$ cat config.mk
export PLATFORM = asap7
export DESIGN_NAME = mult_seq_param
export DESIGN_NICKNAME = d
export VERILOG_FILES = /design/src/rtl/mult_seq_param.sv
export SDC_FILE = /design/constraint.sdc
export NUM_CORES = 1
export LEC_CHECK = 0
export ABC_AREA = 0
export CORE_UTILIZATION = 60
export CORNER = WC
export DETAILED_ROUTE_END_ITERATION = 6
export DONT_BUFFER_PORTS = 1
export PLACE_DENSITY = 0.81
export SETUP_SLACK_MARGIN = 10.0
export SLEW_MARGIN = 10
export SYNTH_ARGS = -nofsm -noshare
export SYNTH_HDL_FRONTEND = slang
export SYNTH_SLANG_ARGS = --single-unit
$ cat constraint.sdc
# times in ps, capacitances in fF
create_clock -name clk -period 2660 [get_ports clk]
set_input_delay 133 -clock clk [delete_from_list [all_inputs] [get_ports clk]]
set_output_delay 133 -clock clk [all_outputs]
set_load 2 [all_outputs]
$ cat src/rtl/mult_seq_param.sv
// Parametrised sequential multiply / multiply-accumulate unit.
// One shifted A_CHUNK x B_CHUNK partial product is added per cycle under a start/busy/done handshake.
module mult_seq_param #(
  parameter int A_WIDTH = 32,
  parameter int B_WIDTH = 32,
  parameter int A_CHUNK = 8,
  parameter int B_CHUNK = 16
) (
  input  logic                       clk,
  input  logic                       reset,
  input  logic                       start,
  input  logic                       accumulate,
  input  logic [A_WIDTH-1:0]         a,
  input  logic [B_WIDTH-1:0]         b,
  output logic                       busy,
  output logic                       done,
  output logic [A_WIDTH+B_WIDTH-1:0] product
);

  localparam int NA      = A_WIDTH / A_CHUNK;
  localparam int NB      = B_WIDTH / B_CHUNK;
  localparam int NPP     = NA * NB;
  localparam int P_WIDTH = A_WIDTH + B_WIDTH;
  localparam int PP_W    = A_CHUNK + B_CHUNK;
  localparam int IA_W    = (NA > 1) ? $clog2(NA) : 1;
  localparam int IB_W    = (NB > 1) ? $clog2(NB) : 1;

  localparam logic [IA_W-1:0] IA_LAST = IA_W'(NA - 1);
  localparam logic [IB_W-1:0] IB_LAST = IB_W'(NB - 1);

  if ((A_WIDTH % A_CHUNK) != 0) begin : g_bad_a_chunk
    $error("mult_seq_param: A_WIDTH must be a multiple of A_CHUNK");
  end
  if ((B_WIDTH % B_CHUNK) != 0) begin : g_bad_b_chunk
    $error("mult_seq_param: B_WIDTH must be a multiple of B_CHUNK");
  end
  if (NPP < 1) begin : g_bad_npp
    $error("mult_seq_param: at least one partial product is required");
  end

  typedef enum logic [1:0] {
    S_IDLE = 2'd0,
    S_CALC = 2'd1,
    S_DONE = 2'd2
  } state_t;

  state_t               state;
  state_t               state_nxt;
  logic [IA_W-1:0]      ia;
  logic [IB_W-1:0]      ib;
  logic [A_WIDTH-1:0]   a_lat;
  logic [B_WIDTH-1:0]   b_lat;
  logic [P_WIDTH-1:0]   pp_shift_p0;
  logic                 last_pp;
  logic                 accept;

  // Unsigned chunk product, zero-extended to the full result width and placed at its weight.
  function automatic logic [P_WIDTH-1:0] partial_product(
    input logic [A_WIDTH-1:0] op_a,
    input logic [B_WIDTH-1:0] op_b,
    input int                 ia_i,
    input int                 ib_i
  );
    logic [A_CHUNK-1:0] a_slice;
    logic [B_CHUNK-1:0] b_slice;
    logic [PP_W-1:0]    pp;
    a_slice = A_CHUNK'(op_a >> (ia_i * A_CHUNK));
    b_slice = B_CHUNK'(op_b >> (ib_i * B_CHUNK));
    pp      = PP_W'(a_slice) * PP_W'(b_slice);
    return P_WIDTH'(pp) << (ia_i * A_CHUNK + ib_i * B_CHUNK);
  endfunction

  assign pp_shift_p0 = partial_product(a_lat, b_lat, int'(ia), int'(ib));
  assign last_pp     = (ia == IA_LAST) && (ib == IB_LAST);
  assign accept      = start && ((state == S_IDLE) || (state == S_DONE));

  always_ff @(posedge clk) begin
    if (!reset) begin
      state <= S_IDLE;
    end else begin
      state <= state_nxt;
    end
  end

  always_comb begin
    state_nxt = state;
    case (state)
      S_IDLE:  if (start) state_nxt = S_CALC;
      S_CALC:  if (last_pp) state_nxt = S_DONE;
      S_DONE:  state_nxt = start ? S_CALC : S_IDLE;
      default: state_nxt = S_IDLE;
    endcase
  end

  always_comb begin
    busy = (state == S_CALC);
    done = (state == S_DONE);
  end

  // Operand capture: only meaningful once a start is accepted, so no reset needed.
  always_ff @(posedge clk) begin
    if (accept) begin
      a_lat <= a;
      b_lat <= b;
    end
  end

  // Accumulator and slice counters; ia runs fastest, ib advances when ia wraps.
  always_ff @(posedge clk) begin
    if (!reset) begin
      product <= '0;
      ia      <= '0;
      ib      <= '0;
    end else if (accept) begin
      if (!accumulate) product <= '0;
      ia <= '0;
      ib <= '0;
    end else if (state == S_CALC) begin
      product <= product + pp_shift_p0;
      if (ia == IA_LAST) begin
        ia <= '0;
        ib <= (ib == IB_LAST) ? '0 : ib + 1'b1;
      end else begin
        ia <= ia + 1'b1;
      end
    end
  end

endmodule

## Word level (Yosys, flattened, before mapping)

Index checks and enable logic that the tools add are counted.

- Word-level logic and storage cells: 39
- Flip-flop bits (word level): 133
- Output and inout port bits: 66
- Input port bits: 68

- Equality and inequality tests: 6
- $mul: 1
- Mux-type cells: 9
- Reduce and logical (&&, ||, !) cells: 9
- Bitwise logic cells: 1
- Add/sub/neg operators: 4
- Shift operators: 3

Operators with widths:

| kind | count |
|---|---|
| 64-bit 2-to-1 mux | 3 |
| 64-bit adder | 1 |
| 24-bit by 6-bit left shift with 64-bit output | 1 |
| 32-bit by 5-bit >> shifter with 16-bit output | 1 |
| 32-bit by 5-bit >> shifter with 8-bit output | 1 |
| 8-bit by 16-bit multiplier with 24-bit output | 1 |
| 5-bit by 5-bit adder with 6-bit output | 1 |
| 2-bit 2-to-1 mux | 3 |
| 2-bit case mux with 3 select lines | 1 |
| 2-bit AND reduction | 3 |
| 2-bit equality test, second input constant | 2 |
| 2-bit != test, second input constant | 2 |
| 2-bit by 1-bit adder with 2-bit output, second input constant | 1 |
| 2-bit by 1-bit equality test with 1-bit output, second input constant | 1 |
| 1-bit logical AND | 2 |
| 2-bit logical NOT | 1 |
| 1-bit 2-to-1 mux | 2 |
| 2-bit by 1-bit != test with 1-bit output, second input constant | 1 |
| 2-bit nonzero test | 1 |
| 2-bit OR reduction | 1 |
| 1-bit adder, second input constant | 1 |
| 1-bit logical OR | 1 |
| 1-bit NOT | 1 |

## Logic depth before layout (Yosys ltp)

Gate-level depths: netlist (run 1).

- Depth in word-level cells: 6
- Gate-level depth with buffers: 44
- Depth with buffers taken out: 34

## Worst setup path after synthesis (run 1)

No wires, ideal clock.

- Path kind: reg-to-reg
- From: register ia[0]
- To: register product[49]
- Period minus slack after synthesis: 2,211.8 ps
- Stages on the path, launching flop included: 43
- Setup time: 28.9 ps
- Arrival time: 2,182.9 ps
- Data required time: 2,631.1 ps
- Buffers on the path: 9
- Setup slack: 448.2 ps
- Cell sequence: DFFHQNx1 > BUFx6f > BUFx6f > BUFx2 > BUFx2 > BUFx2 > BUFx2 > BUFx2 > BUFx2 > NAND2x1 > OA211x2 > NOR2x1 > BUFx2 > NOR2x1 > FAx1 > INVx1 > FAx1 > XOR2x2 > [... 7 more ...] > INVx1 > FAx1 > FAx1 > INVx1 > AO21x1 > AO221x1 > AND4x1 > OA31x2 > OA31x2 > OA211x2 > OA211x2 > AOI21x1 > AOI211x1 > OR4x1 > OA211x2 > XNOR2x1 > AND3x1 > AO21x1

- Longest elaborated chain between the ends: 6
- Elaborated cells on any way between the ends: 7
- Those cells by class: add/sub (2); mul (1); shift (2); mux (2)

RTL lines:

| item | line | source |
|---|---|---|
| from (decl) | 49 | `logic [IA_W-1:0] ia;` |
| from (signal assigned) | 124 | `ia <= ia + 1'b1;` |
| 32-bit by 5-bit >> shifter with 8-bit output | 67 | `a_slice = A_CHUNK'(op_a >> (ia_i * A_CHUNK));` |
| 8-bit by 16-bit multiplier with 24-bit output | 69 | `pp = PP_W'(a_slice) * PP_W'(b_slice);` |
| 24-bit by 6-bit left shift with 64-bit output * | 70 | `return P_WIDTH'(pp) << (ia_i * A_CHUNK + ib_i * B_CHUNK);` |
| 64-bit adder * | 119 | `product <= product + pp_shift_p0;` |
| 64-bit 2-to-1 mux * | 118 | `end else if (state == S_CALC) begin` |
| 64-bit 2-to-1 mux * | 114 | `end else if (accept) begin` |
| to (signal assigned) | 119 |  |
| to (decl) | 17 | `output logic [A_WIDTH+B_WIDTH-1:0] product` |

Every way passes the cells marked *; elsewhere a longest branch is shown, timed or not. The select of a mux whose other input is x is not followed.
A chain may end at the register's enable or synchronous reset.

## Worst setup path in the final report (run 1)

- From: register ia[0]
- To: register product[62]

Same word-level chain as after synthesis.

==> impl_results.md, run 1 <==
* Status: complete, no violations
* Worst Tran Pin Value at about 270 ps
* Worst VDD drop at about 1.9 mV
* Adder-Cell Fraction of Synth Area at 9.93%
* Critical path class: reg2reg
* Clock transition at path regs at about 25 ps
* Post-place setup slack at 490 ps
* Clock net sink count at about 130
* Drt first-iter violations at ~540
* Worst Path Arrival at between 2000 and 2500 ps
* Die X at ~22 um
* Distinct cells, synth at 47
* Total gr overflow at 0
* Xor/xnor share of the synthesized area at under 10%
* Inserted Diodes at 0
* Number of CTS-inserted buffers at 17
* Pwr/cell area at between 2000 and 3000 mW/mm^2
* Syn Area/Cell at around 0.11 um^2
* Synth-to-layout area growth at 2.90%
* Synthesized area at approximately 250 um^2
* Compound-Gate Fraction of Synth Area at 27.2%
* Fin crit period at between 2000 and 2500 ps
* Leak Pwr at 3.19 uW
* Clk_skew at between 10 and 15 ps
* Layout Utilization at 62.5%
* Final ANT Viol Nets at 0
* Reg area at 38.8 um^2
* H-tree levels at 4
* Max-cap viol count at 0
* Crit end category: register
* Max Slew Vio Count at 0
* TritonRoute pass-1 iters at 4
* Gr usage total at 14.5%
* Total core area at between 400 and 500 um^2
* Ports at approximately 130
* Design Area, Final at between 200 and 300 um^2
* Worst-skew pair later-pin latency at between 100 and 150 ps
* Simple-gate share of the synthesized area at between 20 and 30%
* FF-to-FF path depth at 31
* CTS resizes at 0
* Fraction of layout cells with a size suffix above 1 at about a third
* Syn Nets at 2345
* Slew HR at around 16%
* CP Max Fanout at between 40 and 50
* Final HPWL from detailed placement at about 4800 um
* Initial core utilization at around three fifths
* Root Driver: BUFx4
* Final hold viol count at 0
* WL/cell at between 2 and 3 um
* Vias per cell at approximately 8.4
* Commonest non-fill, non-tap cell in the layout: INVx1
* Ys flop type: DFFHQNx1
* Hold Crit Depth at 1
* Setup TNS at 0 ps
* CTS tree: built
* Via count at 19563
* RSZ-0062 raised after global routing: no
* #FFs+latches synth at around 130
* Slowest cell on crit path: DFFHQNx3
* Max Clk Rate at roughly 450 MHz
* Filler Cell Count at around 2000
* Row Count at between 70 and 80
* Seq/Total Area, Yosys at between 10% and 20%
* Placement Cell Area at 247 um^2
* Final period util at between 80% and 90%
* Area of the multi-input gates at approximately 190 um^2
* Vias in the first global route at ~18000
* Die Ht at about 22 um
* Largest family of logic cells by synthesized area: simple AND/OR/NAND/NOR gates
* Critical path's most frequent cell: FAx1
* Mapped Cells at about 2200
* DR DRC count at 0
* Synth async-reset ratio at 0%
* Required time of the critical path at around 2800 ps
* Nets at about 2300
* Detailed Route WL at 6090 um
* First-pass GRT wire length at between 9000 and 10000 um
* Worst Hold Class: in2reg
* Critical path's largest stage delay at 187 ps
* Largest net degree at the start of global routing at 64
* Final Setup Violations at 0
* Full die area at approximately 500 um^2
* Commonest cells after routing, fill and taps aside: 249 x INVx1, 219 x NOR2x1, 165 x AO21x1
* Final setup margin at about 460 ps
* Clk buf depth at 2
* Placer Congestion at about 0.65
* Syn. warnings at 1
* Port Buffers at 0
* Worst setup SP type: register
[registers in the layout (all words and copies together) (netlist names)]
| register | cells |
|---|---|
| product | 64 |
| state | 2 |
| ia | 2 |
| a_lat | 32 |
| ib | 1 |
| b_lat | 32 |
[cell families (layout without fill, tap and decap cells)]
| logic type | after synthesis | count (layout) |
|---|---|---|
| AND/OR/NAND/NOR | 822 | 822 |
| flip-flops | 133 | 133 |
| adder cells (fa/ha/maj) | 140 | 140 |
| XOR/XNOR | 147 | 147 |
| AO/OA/AOI/OAI | 566 | 566 |
| buffers and inverters | 379 | 358 |
[final cells by class]
type,count,share of cell area (%)
clock inverter,12,1.21
multi-input combinational,1675,74.2
sequential,133,15.0
inverter,253,4.30
timing repair buffer,73,2.10
tap,150,1.69
clock buffer,20,1.51
[cell usage after synthesis, types with 3 or more instances]
cell / n / area [um^2]
AND2x2: 132 / 11.5
AND3x1: 106 / 9.27
AND4x1: 29 / 2.96
AND5x1: 11 / 1.28
AO211x2: 15 / 3.50
AO21x1: 165 / 14.4
AO221x1: 27 / 3.94
AO22x1: 4 / 0.525
AO31x2: 10 / 2.33
AO32x1: 34 / 3.97
AOI211x1: 18 / 3.15
AOI21x1: 32 / 3.73
AOI221x1: 7 / 1.43
AOI22x1: 13 / 1.90
BUFx2: 114 / 8.31
BUFx3: 7 / 0.612
BUFx6f: 3 / 0.437
DFFHQNx1: 133 / 38.8
FAx1: 90 / 18.4
INVx1: 251 / 11.0
MAJx2: 50 / 6.56
NAND2x1: 125 / 10.9
NAND3x1: 4 / 0.642
NOR2x1: 219 / 19.2
NOR3x1: 16 / 2.57
OA211x2: 40 / 4.67
OA21x2: 102 / 10.4
OA22x2: 9 / 1.31
OA31x2: 17 / 3.72
OAI21x1: 49 / 5.72
OAI22x1: 19 / 2.77
OR2x2: 87 / 7.61
OR3x1: 54 / 4.72
OR4x1: 29 / 2.96
OR5x1: 6 / 0.700
XNOR2x1: 6 / 1.05
XNOR2x2: 106 / 17.0
XOR2x2: 35 / 5.61
[per-layer routing]
metal	vias to the layer above	global-route usage (%)	wire length [um]
M5	10	4.67	266
M6	2	0	8
M1	7194	-	-
M3	1581	30.8	3100
M7	-	0	2
M2	10556	30.0	1910
M4	220	4.88	804
[path summary, 6_finish.rpt]
| kind | start | to | slack (ps) |
|---|---|---|---|
| worst min-delay path | reset | product[51] | 13 |
| worst max-delay path | ia[0] | product[62] | 459 |
| worst max register to register | ia[0] | product[62] | 459 |
| worst min register to register | product[54] | product[54] | 77 |
[what timing repair did]
item / 4_1_cts / 5_1_grt
hold buffers: 52 / 4
endpoints found under the hold margin: 79 / 4
setup buffers: 0 / 0
[metrics by stage]
step | total power, uW | hold slack, ps | std cells
2_1_floorplan | 601 | 74.5 | 2187
3_3_place_gp | 660 | 76.6 | 2226
3_5_place_dp | 667 | 76.9 | 2226
4_1_cts | 719 | 0.245 | 2310
5_1_grt | 752 | -1.40 | 2316
6_report | 728 | 13.3 | 2316
[critical path: cells and delay by family (launching register included)]
family / cells / cell delay (ps)
fa+ha+maj: 6 / 609
buf+inv: 4 / 181
xor+xnor: 2 / 113
flops: 1 / 187
compound gates: 11 / 571
simple gates: 8 / 498
[report_power, final]
part	leakage (uW)	internal, uW	switching [uW]
logic	2.71	267	346
clock network	0.107	26.9	23.6
registers	0.373	56.1	5.31
No activity file was read; power rests on OpenSTA's default activity.
==> run 2: changes to the inputs <==
--- a/config.mk
+++ b/config.mk
@@ -5,7 +5,7 @@
 export SDC_FILE = /design/constraint.sdc
 export NUM_CORES = 1
 export LEC_CHECK = 0
-export ABC_AREA = 0
+export ABC_AREA = 1
 export CORE_UTILIZATION = 60
 export CORNER = WC
 export DETAILED_ROUTE_END_ITERATION = 6
==> constraint.sdc (replaced) <==
# times in ps, capacitances in fF
create_clock -name clk -period 2250 [get_ports clk]
set_input_delay 112.5 -clock clk [delete_from_list [all_inputs] [get_ports clk]]
set_output_delay 112.5 -clock clk [all_outputs]
set_load 2 [all_outputs]
==> run 2 against run 1 <==
Against the previous run:
- critical path type unchanged
- clock skew rose by 0.27 ps
- first-iteration DRC count fell by 35%
- critical path depth rose by 6
- sequential cell count did not move
- core utilization rose by 0.81 points
- area after synthesis fell by 0.31%
==> impl_results.md, run 2 <==
* Slew HR at 23.8% (was 15.5%)
* TritonRoute pass-1 iters at 4 (unchanged)
* #FFs+latches synth at 133 (unchanged)
* Synth area leaders: DFFHQNx1 15%, AOI21x1 9.5%, NAND2x1 9.2% (was DFFHQNx1 15%, NOR2x1 7.6%, FAx1 7.3%)
* WL/cell at 2.31 um (was 2.63 um)
* Placer Congestion at 0.638 (was 0.653)
* Yosys top cell area share at 15.5% (was 15.4%)
* Port Buffers at 0 (unchanged)
* Synth-to-layout area growth at 4.28% (was 2.90%)
* Critical path class: reg2reg (unchanged)
* Clock net sink count at 133 (unchanged)
* Compound-Gate Fraction of Synth Area at 27.5% (was 27.2%)
* Distinct cells, synth at 39 (was 47)
* Root Driver: BUFx4 (unchanged)
* Critical path's most frequent cell: AOI21x1 (was FAx1)
* Xor/xnor share of the synthesized area at 5.07% (was 9.42%)
* Via count at 19169 (was 19563)
* Worst Tran Pin Value at 244 ps (was 270 ps)
* Detailed Route WL at 5970 um (was 6090 um)
* Pwr/cell area at 2730 mW/mm^2 (was 2820 mW/mm^2)
* CTS resizes at 0 (unchanged)
* Syn Nets at 2535 (was 2345)
* Commonest non-fill, non-tap cell in the layout: INVx1 (unchanged)
* Mapped Cells at 2377 (was 2187)
* Required time of the critical path at 2356 ps (was 2774 ps)
* Adder-Cell Fraction of Synth Area at 7.60% (was 9.93%)
* Placement Cell Area at 248 um^2 (was 247 um^2)
* Simple-gate share of the synthesized area at 33.3% (was 29.8%)
* Row Count at 75 (unchanged)
* Commonest cells after routing, fill and taps aside: 435 x INVx1, 263 x NAND2x1, 255 x NOR2x1 (was 249 x INVx1, 219 x NOR2x1, 165 x AO21x1)
* Total gr overflow at 0 (unchanged)
* Syn Area/Cell at 0.105 um^2 (was 0.115 um^2)
* Synth async-reset ratio at 0% (unchanged)
* Largest net degree at the start of global routing at 41 (was 64)
* Total core area at 412 um^2 (was 413 um^2)
* Total Power at 713 uW (was 728 uW)
* Top-count cell post-synth: INVx1 (unchanged)
* Worst VDD drop at 1.61 mV (was 1.89 mV)
* Inserted Diodes at 0 (unchanged)
* Clock transition at path regs at 26 ps (was 25 ps)
* Fraction of layout cells with a size suffix above 1 at 21.8% (was 33.4%)
* Worst-skew pair later-pin latency at 140 ps (about the same)
* Vias in the first global route at 17707 (was 17898)
* Seq/Total Area, Yosys at 15.5% (was 15.4%)
* Final HPWL from detailed placement at 4920 um (was 4760 um)
* Worst Hold Class: in2reg (unchanged)
* Design Area, Final at 261 um^2 (was 258 um^2)
* Status: complete, no violations (unchanged)
* Clk buf depth at 2 (unchanged)
* Crit end category: register (unchanged)
* Drt first-iter violations at 350 (was 542)
* Max-cap viol count at 0 (unchanged)
* Largest reg by FF count: product (unchanged)
* CTS tree: built (unchanged)
* Critical path's largest stage delay at 179 ps (was 187 ps)
* H-tree levels at 4 (unchanged)
* Worst setup SP type: register (unchanged)
* First-pass GRT wire length at 9270 um (was 9350 um)
* Top post-synthesis cells by count: 438 x INVx1, 263 x NAND2x1, 255 x NOR2x1, 203 x AOI21x1, 196 x AO21x1 (was 251 x INVx1, 219 x NOR2x1, 165 x AO21x1, 133 x DFFHQNx1, 132 x AND2x2)
* Max Slew Vio Count at 0 (unchanged)
* Slowest cell on crit path: DFFHQNx3 (unchanged)
* Number of CTS-inserted buffers at 17 (unchanged)
* RSZ-0062 raised after global routing: no (unchanged)
* Synthesized area at 250 um^2 (was 251 um^2)
* Largest register FFs at 64 (unchanged)
* Largest family of logic cells by synthesized area: simple AND/OR/NAND/NOR gates (unchanged)
* Max Clk Rate at 518 MHz (was 454 MHz)
* Full die area at 503 um^2 (was 504 um^2)
* Final Setup Violations at 0 (unchanged)
* Layout Utilization at 63.3% (was 62.5%)
* Fin crit period at 1930 ps (was 2201 ps)
* Syn. warnings at 1 (unchanged)
* Final hold viol count at 0 (unchanged)
* DR DRC count at 0 (unchanged)
* Post-CTS setup buffers at 0 (unchanged)
* Die Ht at 22.4 um (was 22.5 um)
* Setup TNS at 0 ps (unchanged)
* Ports at 134 (unchanged)
* Area leader, netlist: DFFHQNx1 (unchanged)
* Die X at 22.4 um (was 22.5 um)
* Leak Pwr at 3.12 uW (was 3.19 uW)
* Biggest regs: product x64, a_lat x32, b_lat x32 (unchanged)
* CP Max Fanout at 40 (was 41)
* Nets at 2572 (was 2311)
* Worst Path Arrival at 2036 ps (was 2315 ps)
* Gr usage total at 14.6% (was 14.5%)
* Final period util at 85.8% (was 82.8%)
* Ys flop type: DFFHQNx1 (unchanged)
* Initial core utilization at 60.7% (was 60.8%)
* Final ANT Viol Nets at 0 (unchanged)
* Clk_skew at 13.3 ps (was 13.0 ps)
* WHS at 23.7 ps (was 13.3 ps)
* Vias per cell at 7.44 (was 8.45)
==> run 2: final cells by class <==
cell class	count	area [um^2]
clock buffers	19	3.92
clock inverters	13	1.78
fillers	2071	151
inverters	454	20.2
multi-input cells	1698	184
flip-flops and latches	133	38.8
well taps	150	4.37
repair buffers	110	8.03
==> run 2: timing repair <==
action,in CTS,in global routing
hold buffers,98,0
endpoints found under the hold margin,93,0
setup endpoints to repair,0,0
==> run 2: report_power, final <==
part	switching, uW	internal (uW)	total, uW	leakage, uW
clock network	27.1	31.9	59.1	0.106
logic	353	224	579	2.64
registers	5.23	68.4	74.0	0.373
==> run 2: final timing paths <==
| path | start | end | slack (ps) | depth (start not counted) |
|---|---|---|---|---|
| setup / recovery | ia[0] | product[50] | 320 | 37 |
| hold / removal | b[10] | b_lat[10] | 24 | 3 |
| setup reg to reg | ia[0] | product[50] | 320 | 37 |
| hold reg to reg | b_lat[11] | b_lat[11] | 97 | 2 |
==> run 2: cells by family (layout without fill, tap and decap cells) <==
logic type | count (synthesis) | in the layout
DFF | 133 | 133
xor gates and xnor gates | 79 | 79
adders and majority gates | 95 | 95
buffers and inverters | 546 | 596
AOI/OAI and AO/OA | 642 | 642
and+or+nand+nor | 882 | 882
==> run 2: metal layers <==
metal / up-vias / wire, um / track usage [%]
M1: 7321 / - / -
M2: 10320 / 1870 / 29.7
M3: 1355 / 3190 / 32.4
M4: 169 / 673 / 3.84
M5: 2 / 238 / 4.47
M6: 2 / 0 / 0
M7: - / 0 / 0
==> run 2: per-stage QoR <==
| step | cells | worst slack, ps |
|---|---|---|
| after floorplan | 2377 | 486 |
| after global placement | 2447 | 380 |
| after detailed placement | 2447 | 349 |
| after CTS | 2577 | 334 |
| after global routing | 2577 | 233 |
| final | 2577 | 320 |
==> run 2: worst max-delay path, delay by kind of cell (launching register included) <==
family / cells / cell delay, ps
and+or+nand+nor: 13 / 647
adders and majority gates: 5 / 387
AOI/OAI and AO/OA: 12 / 369
buffers and inverters: 6 / 234
DFF: 1 / 179
xor gates and xnor gates: 1 / 70
==> run 3: changes to the inputs <==
--- a/config.mk
+++ b/config.mk
@@ -6,11 +6,11 @@
 export NUM_CORES = 1
 export LEC_CHECK = 0
 export ABC_AREA = 1
-export CORE_UTILIZATION = 60
+export CORE_UTILIZATION = 59
 export CORNER = WC
 export DETAILED_ROUTE_END_ITERATION = 6
 export DONT_BUFFER_PORTS = 1
-export PLACE_DENSITY = 0.81
+export PLACE_DENSITY = 0.83
 export SETUP_SLACK_MARGIN = 10.0
 export SLEW_MARGIN = 10
 export SYNTH_ARGS = -nofsm -noshare
==> constraint.sdc (replaced) <==
# times in ps, capacitances in fF
create_clock -name clk -period 1680 [get_ports clk]
set_input_delay 84 -clock clk [delete_from_list [all_inputs] [get_ports clk]]
set_output_delay 84 -clock clk [all_outputs]
set_load 2 [all_outputs]
==> run 3 against run 2 <==
Against the previous run:
- largest power group unchanged
- global-route usage is 0.60 points higher
- final area is 9.1% higher
- clock power up 46%
- sequential power is 35% higher
- critical path depth up 2
- die area grew 1.5%
- core utilization increased by 4.1 points
- first-iteration DRC count up 6.9%
- register-to-register slack worse by 310 ps
- critical path type unchanged
==> impl_results.md, run 3 (synthesized netlist as in run 2, its figures left out) <==
* Worst VDD drop at 2.41 mV (was 1.61 mV)
* Clk_skew at 20.6 ps (was 13.3 ps)
* Nets at 2806 (was 2572)
* Post-place setup slack at -16.2 ps (was 349 ps)
* RSZ-0062 raised after global routing: yes (was no)
* Final setup margin at 8.87 ps (was 320 ps)
* Pwr/cell area at 3790 mW/mm^2 (was 2730 mW/mm^2)
* FF-to-FF path depth at 39 (was 37)
* Leak Pwr at 3.61 uW (was 3.12 uW)
* H-tree levels at 4 (unchanged)
* Die X at 22.6 um (was 22.4 um)
* Placed instance count at 2468 (was 2447)
* Max Clk Rate at 598 MHz (was 518 MHz)
* Setup TNS at 0 ps (unchanged)
* Reg2reg setup slack at 9 ps (was 320 ps)
* Required time of the critical path at 1786 ps (was 2356 ps)
* M3 wire len at 3630 um (was 3190 um)
* Largest register FFs at 64 (unchanged)
* Slew HR at 17.4% (was 23.8%)
* Max-cap viol count at 0 (unchanged)
* Via count at 21056 (was 19169)
* Placer Congestion at 0.641 (was 0.638)
* Worst Hold Class: in2reg (unchanged)
* Full die area at 511 um^2 (was 503 um^2)
* WP buf/inv at 9 (was 6)
* CP delay by family, top: simple AND/OR/NAND/NOR gates (unchanged)
* CP Max Fanout at 10 (was 40)
* Crit path depth at 39 (was 37)
* Clock net sink count at 133 (unchanged)
* Detailed Route WL at 6810 um (was 5970 um)
* WL/cell at 2.42 um (was 2.31 um)
* WL M2 at 1970 um (was 1870 um)
* Biggest regs: product x64, a_lat x32, b_lat x32 (unchanged)
* Fraction of layout cells with a size suffix above 1 at 32.1% (was 21.8%)
* Vias in the first global route at 18679 (was 17707)
* Clock transition at path regs at 25 ps (was 26 ps)
* Crit end category: register (unchanged)
* Die Ht at 22.6 um (was 22.4 um)
* DR DRC count at 0 (unchanged)
* Largest net degree at the start of global routing at 44 (was 41)
* Worst Path Arrival at 1777 ps (was 2036 ps)
* Total gr overflow at 0 (unchanged)
* Slowest cell on crit path: DFFHQNx3 (unchanged)
* Final HPWL from detailed placement at 5020 um (was 4920 um)
* Root Driver: BUFx4 (unchanged)
* Clk buf depth at 2 (unchanged)
* Worst setup SP type: register (unchanged)
* Hold Crit Depth at 2 (was 3)
* Post-route insts no fill at 2813 (was 2577)
* Port Buffers at 0 (unchanged)
* Total core area at 422 um^2 (was 412 um^2)
* Largest reg by FF count: product (unchanged)
* Initial core utilization at 59.3% (was 60.7%)
* Number of CTS-inserted buffers at 17 (unchanged)
* Final Setup Violations at 0 (unchanged)
* Inserted Diodes at 0 (unchanged)
* Filler Cell Count at 1765 (was 2071)
* Max Slew Vio Count at 0 (unchanged)
* Commonest non-fill, non-tap cell in the layout: INVx1 (unchanged)
* Worst Tran Pin Value at 264 ps (was 244 ps)
* Critical path's largest stage delay at 139 ps (was 179 ps)
* First-pass GRT wire length at 9750 um (was 9270 um)
* Worst-skew pair later-pin latency at 146 ps (was 140 ps)
* Row Count at 76 (was 75)
* Critical path class: reg2reg (unchanged)
* Final hold viol count at 0 (unchanged)
* Drt first-iter violations at 374 (was 350)
* Final ANT Viol Nets at 0 (unchanged)
* Final period util at 99.5% (was 85.8%)
* Gr usage total at 15.2% (was 14.6%)
* TritonRoute pass-1 iters at 4 (unchanged)
* Fin crit period at 1671 ps (was 1930 ps)
* Critical path's most frequent cell: NAND2x2 (was AOI21x1)
* M4 WL post-DR at 827 um (was 673 um)
* Commonest cells after routing, fill and taps aside: 411 x INVx1, 298 x BUFx2, 242 x NAND2x1 (was 435 x INVx1, 263 x NAND2x1, 255 x NOR2x1)
* Synth-to-layout area growth at 13.8% (was 4.28%)
* Ports at 134 (unchanged)
* Status: complete, no violations (unchanged)
* CTS tree: built (unchanged)
* Vias per cell at 7.49 (was 7.44)
==> run 3: changes by cell type in the layout (fill, tap and decap cells not counted), sizes merged <==
cell / change
INV: -3
BUF: +237
==> run 3: worst reg2reg max path, delay by kind of cell (launching register included) <==
kind | cells | stage delay (ps)
flip-flops | 1 | 139
XOR/XNOR | 1 | 69
adder cells (fa/ha/maj) | 4 | 309
buffers and inverters | 9 | 323
AO/OA/AOI/OAI | 4 | 123
AND/OR/NAND/NOR | 21 | 671
==> run 3: per-stage QoR <==
stage / total power [uW] / util [%] / hold WS, ps / area [um^2]
after global routing: 1120 / 67.5 / 1.42 / 285
final: 1080 / 67.5 / 11.5 / 285
after global placement: 866 / 59.3 / 95.8 / 250
after floorplan: 786 / - / 94.4 / 251
after CTS: 977 / 63.8 / 11.2 / 269
after detailed placement: 878 / 59.3 / 96.0 / 250
==> run 3: worst paths after layout <==
| path | startpoint | to |
|---|---|---|
| setup / recovery | ia[0] | product[40] |
| hold / removal | reset | product[12] |
| setup reg to reg | ia[0] | product[40] |
| hold reg to reg | b_lat[10] | b_lat[10] |
==> run 3: metal layers <==
layer	track usage, %	part of all wire, %
M2	30.3	29
M3	33.6	53
M4	4.20	12
M5	5.38	5.6
M6	0	0
M7	0	0
==> run 3: what timing repair did <==
item	in CTS	in global routing
setup buffers	10	139
resized for setup	8	99
hold buffers	162	0
pin swaps	10	137
gates cloned	0	2
setup endpoints to repair	30	41
endpoints found under the hold margin	93	0
==> run 3: area by class of cell <==
cell class / count / area [um^2] / area share, %
Clock inverter: 10 / 1.39 / 0.486
Inverter: 454 / 20.6 / 7.24
Multi-Input combinational cell: 1698 / 188 / 66.0
Tap cell: 152 / 4.43 / 1.56
Timing Repair Buffer: 344 / 26.7 / 9.36
Clock buffer: 22 / 4.83 / 1.69
Sequential cell: 133 / 38.9 / 13.6
==> run 3: power breakdown <==
part / total, uW / switching (uW) / internal [uW]
sequential: 99.7 / 7.70 / 91.6
clock: 86.5 / 35.4 / 51.0
combinational: 895 / 520 / 372
total: 1080 / 563 / 515
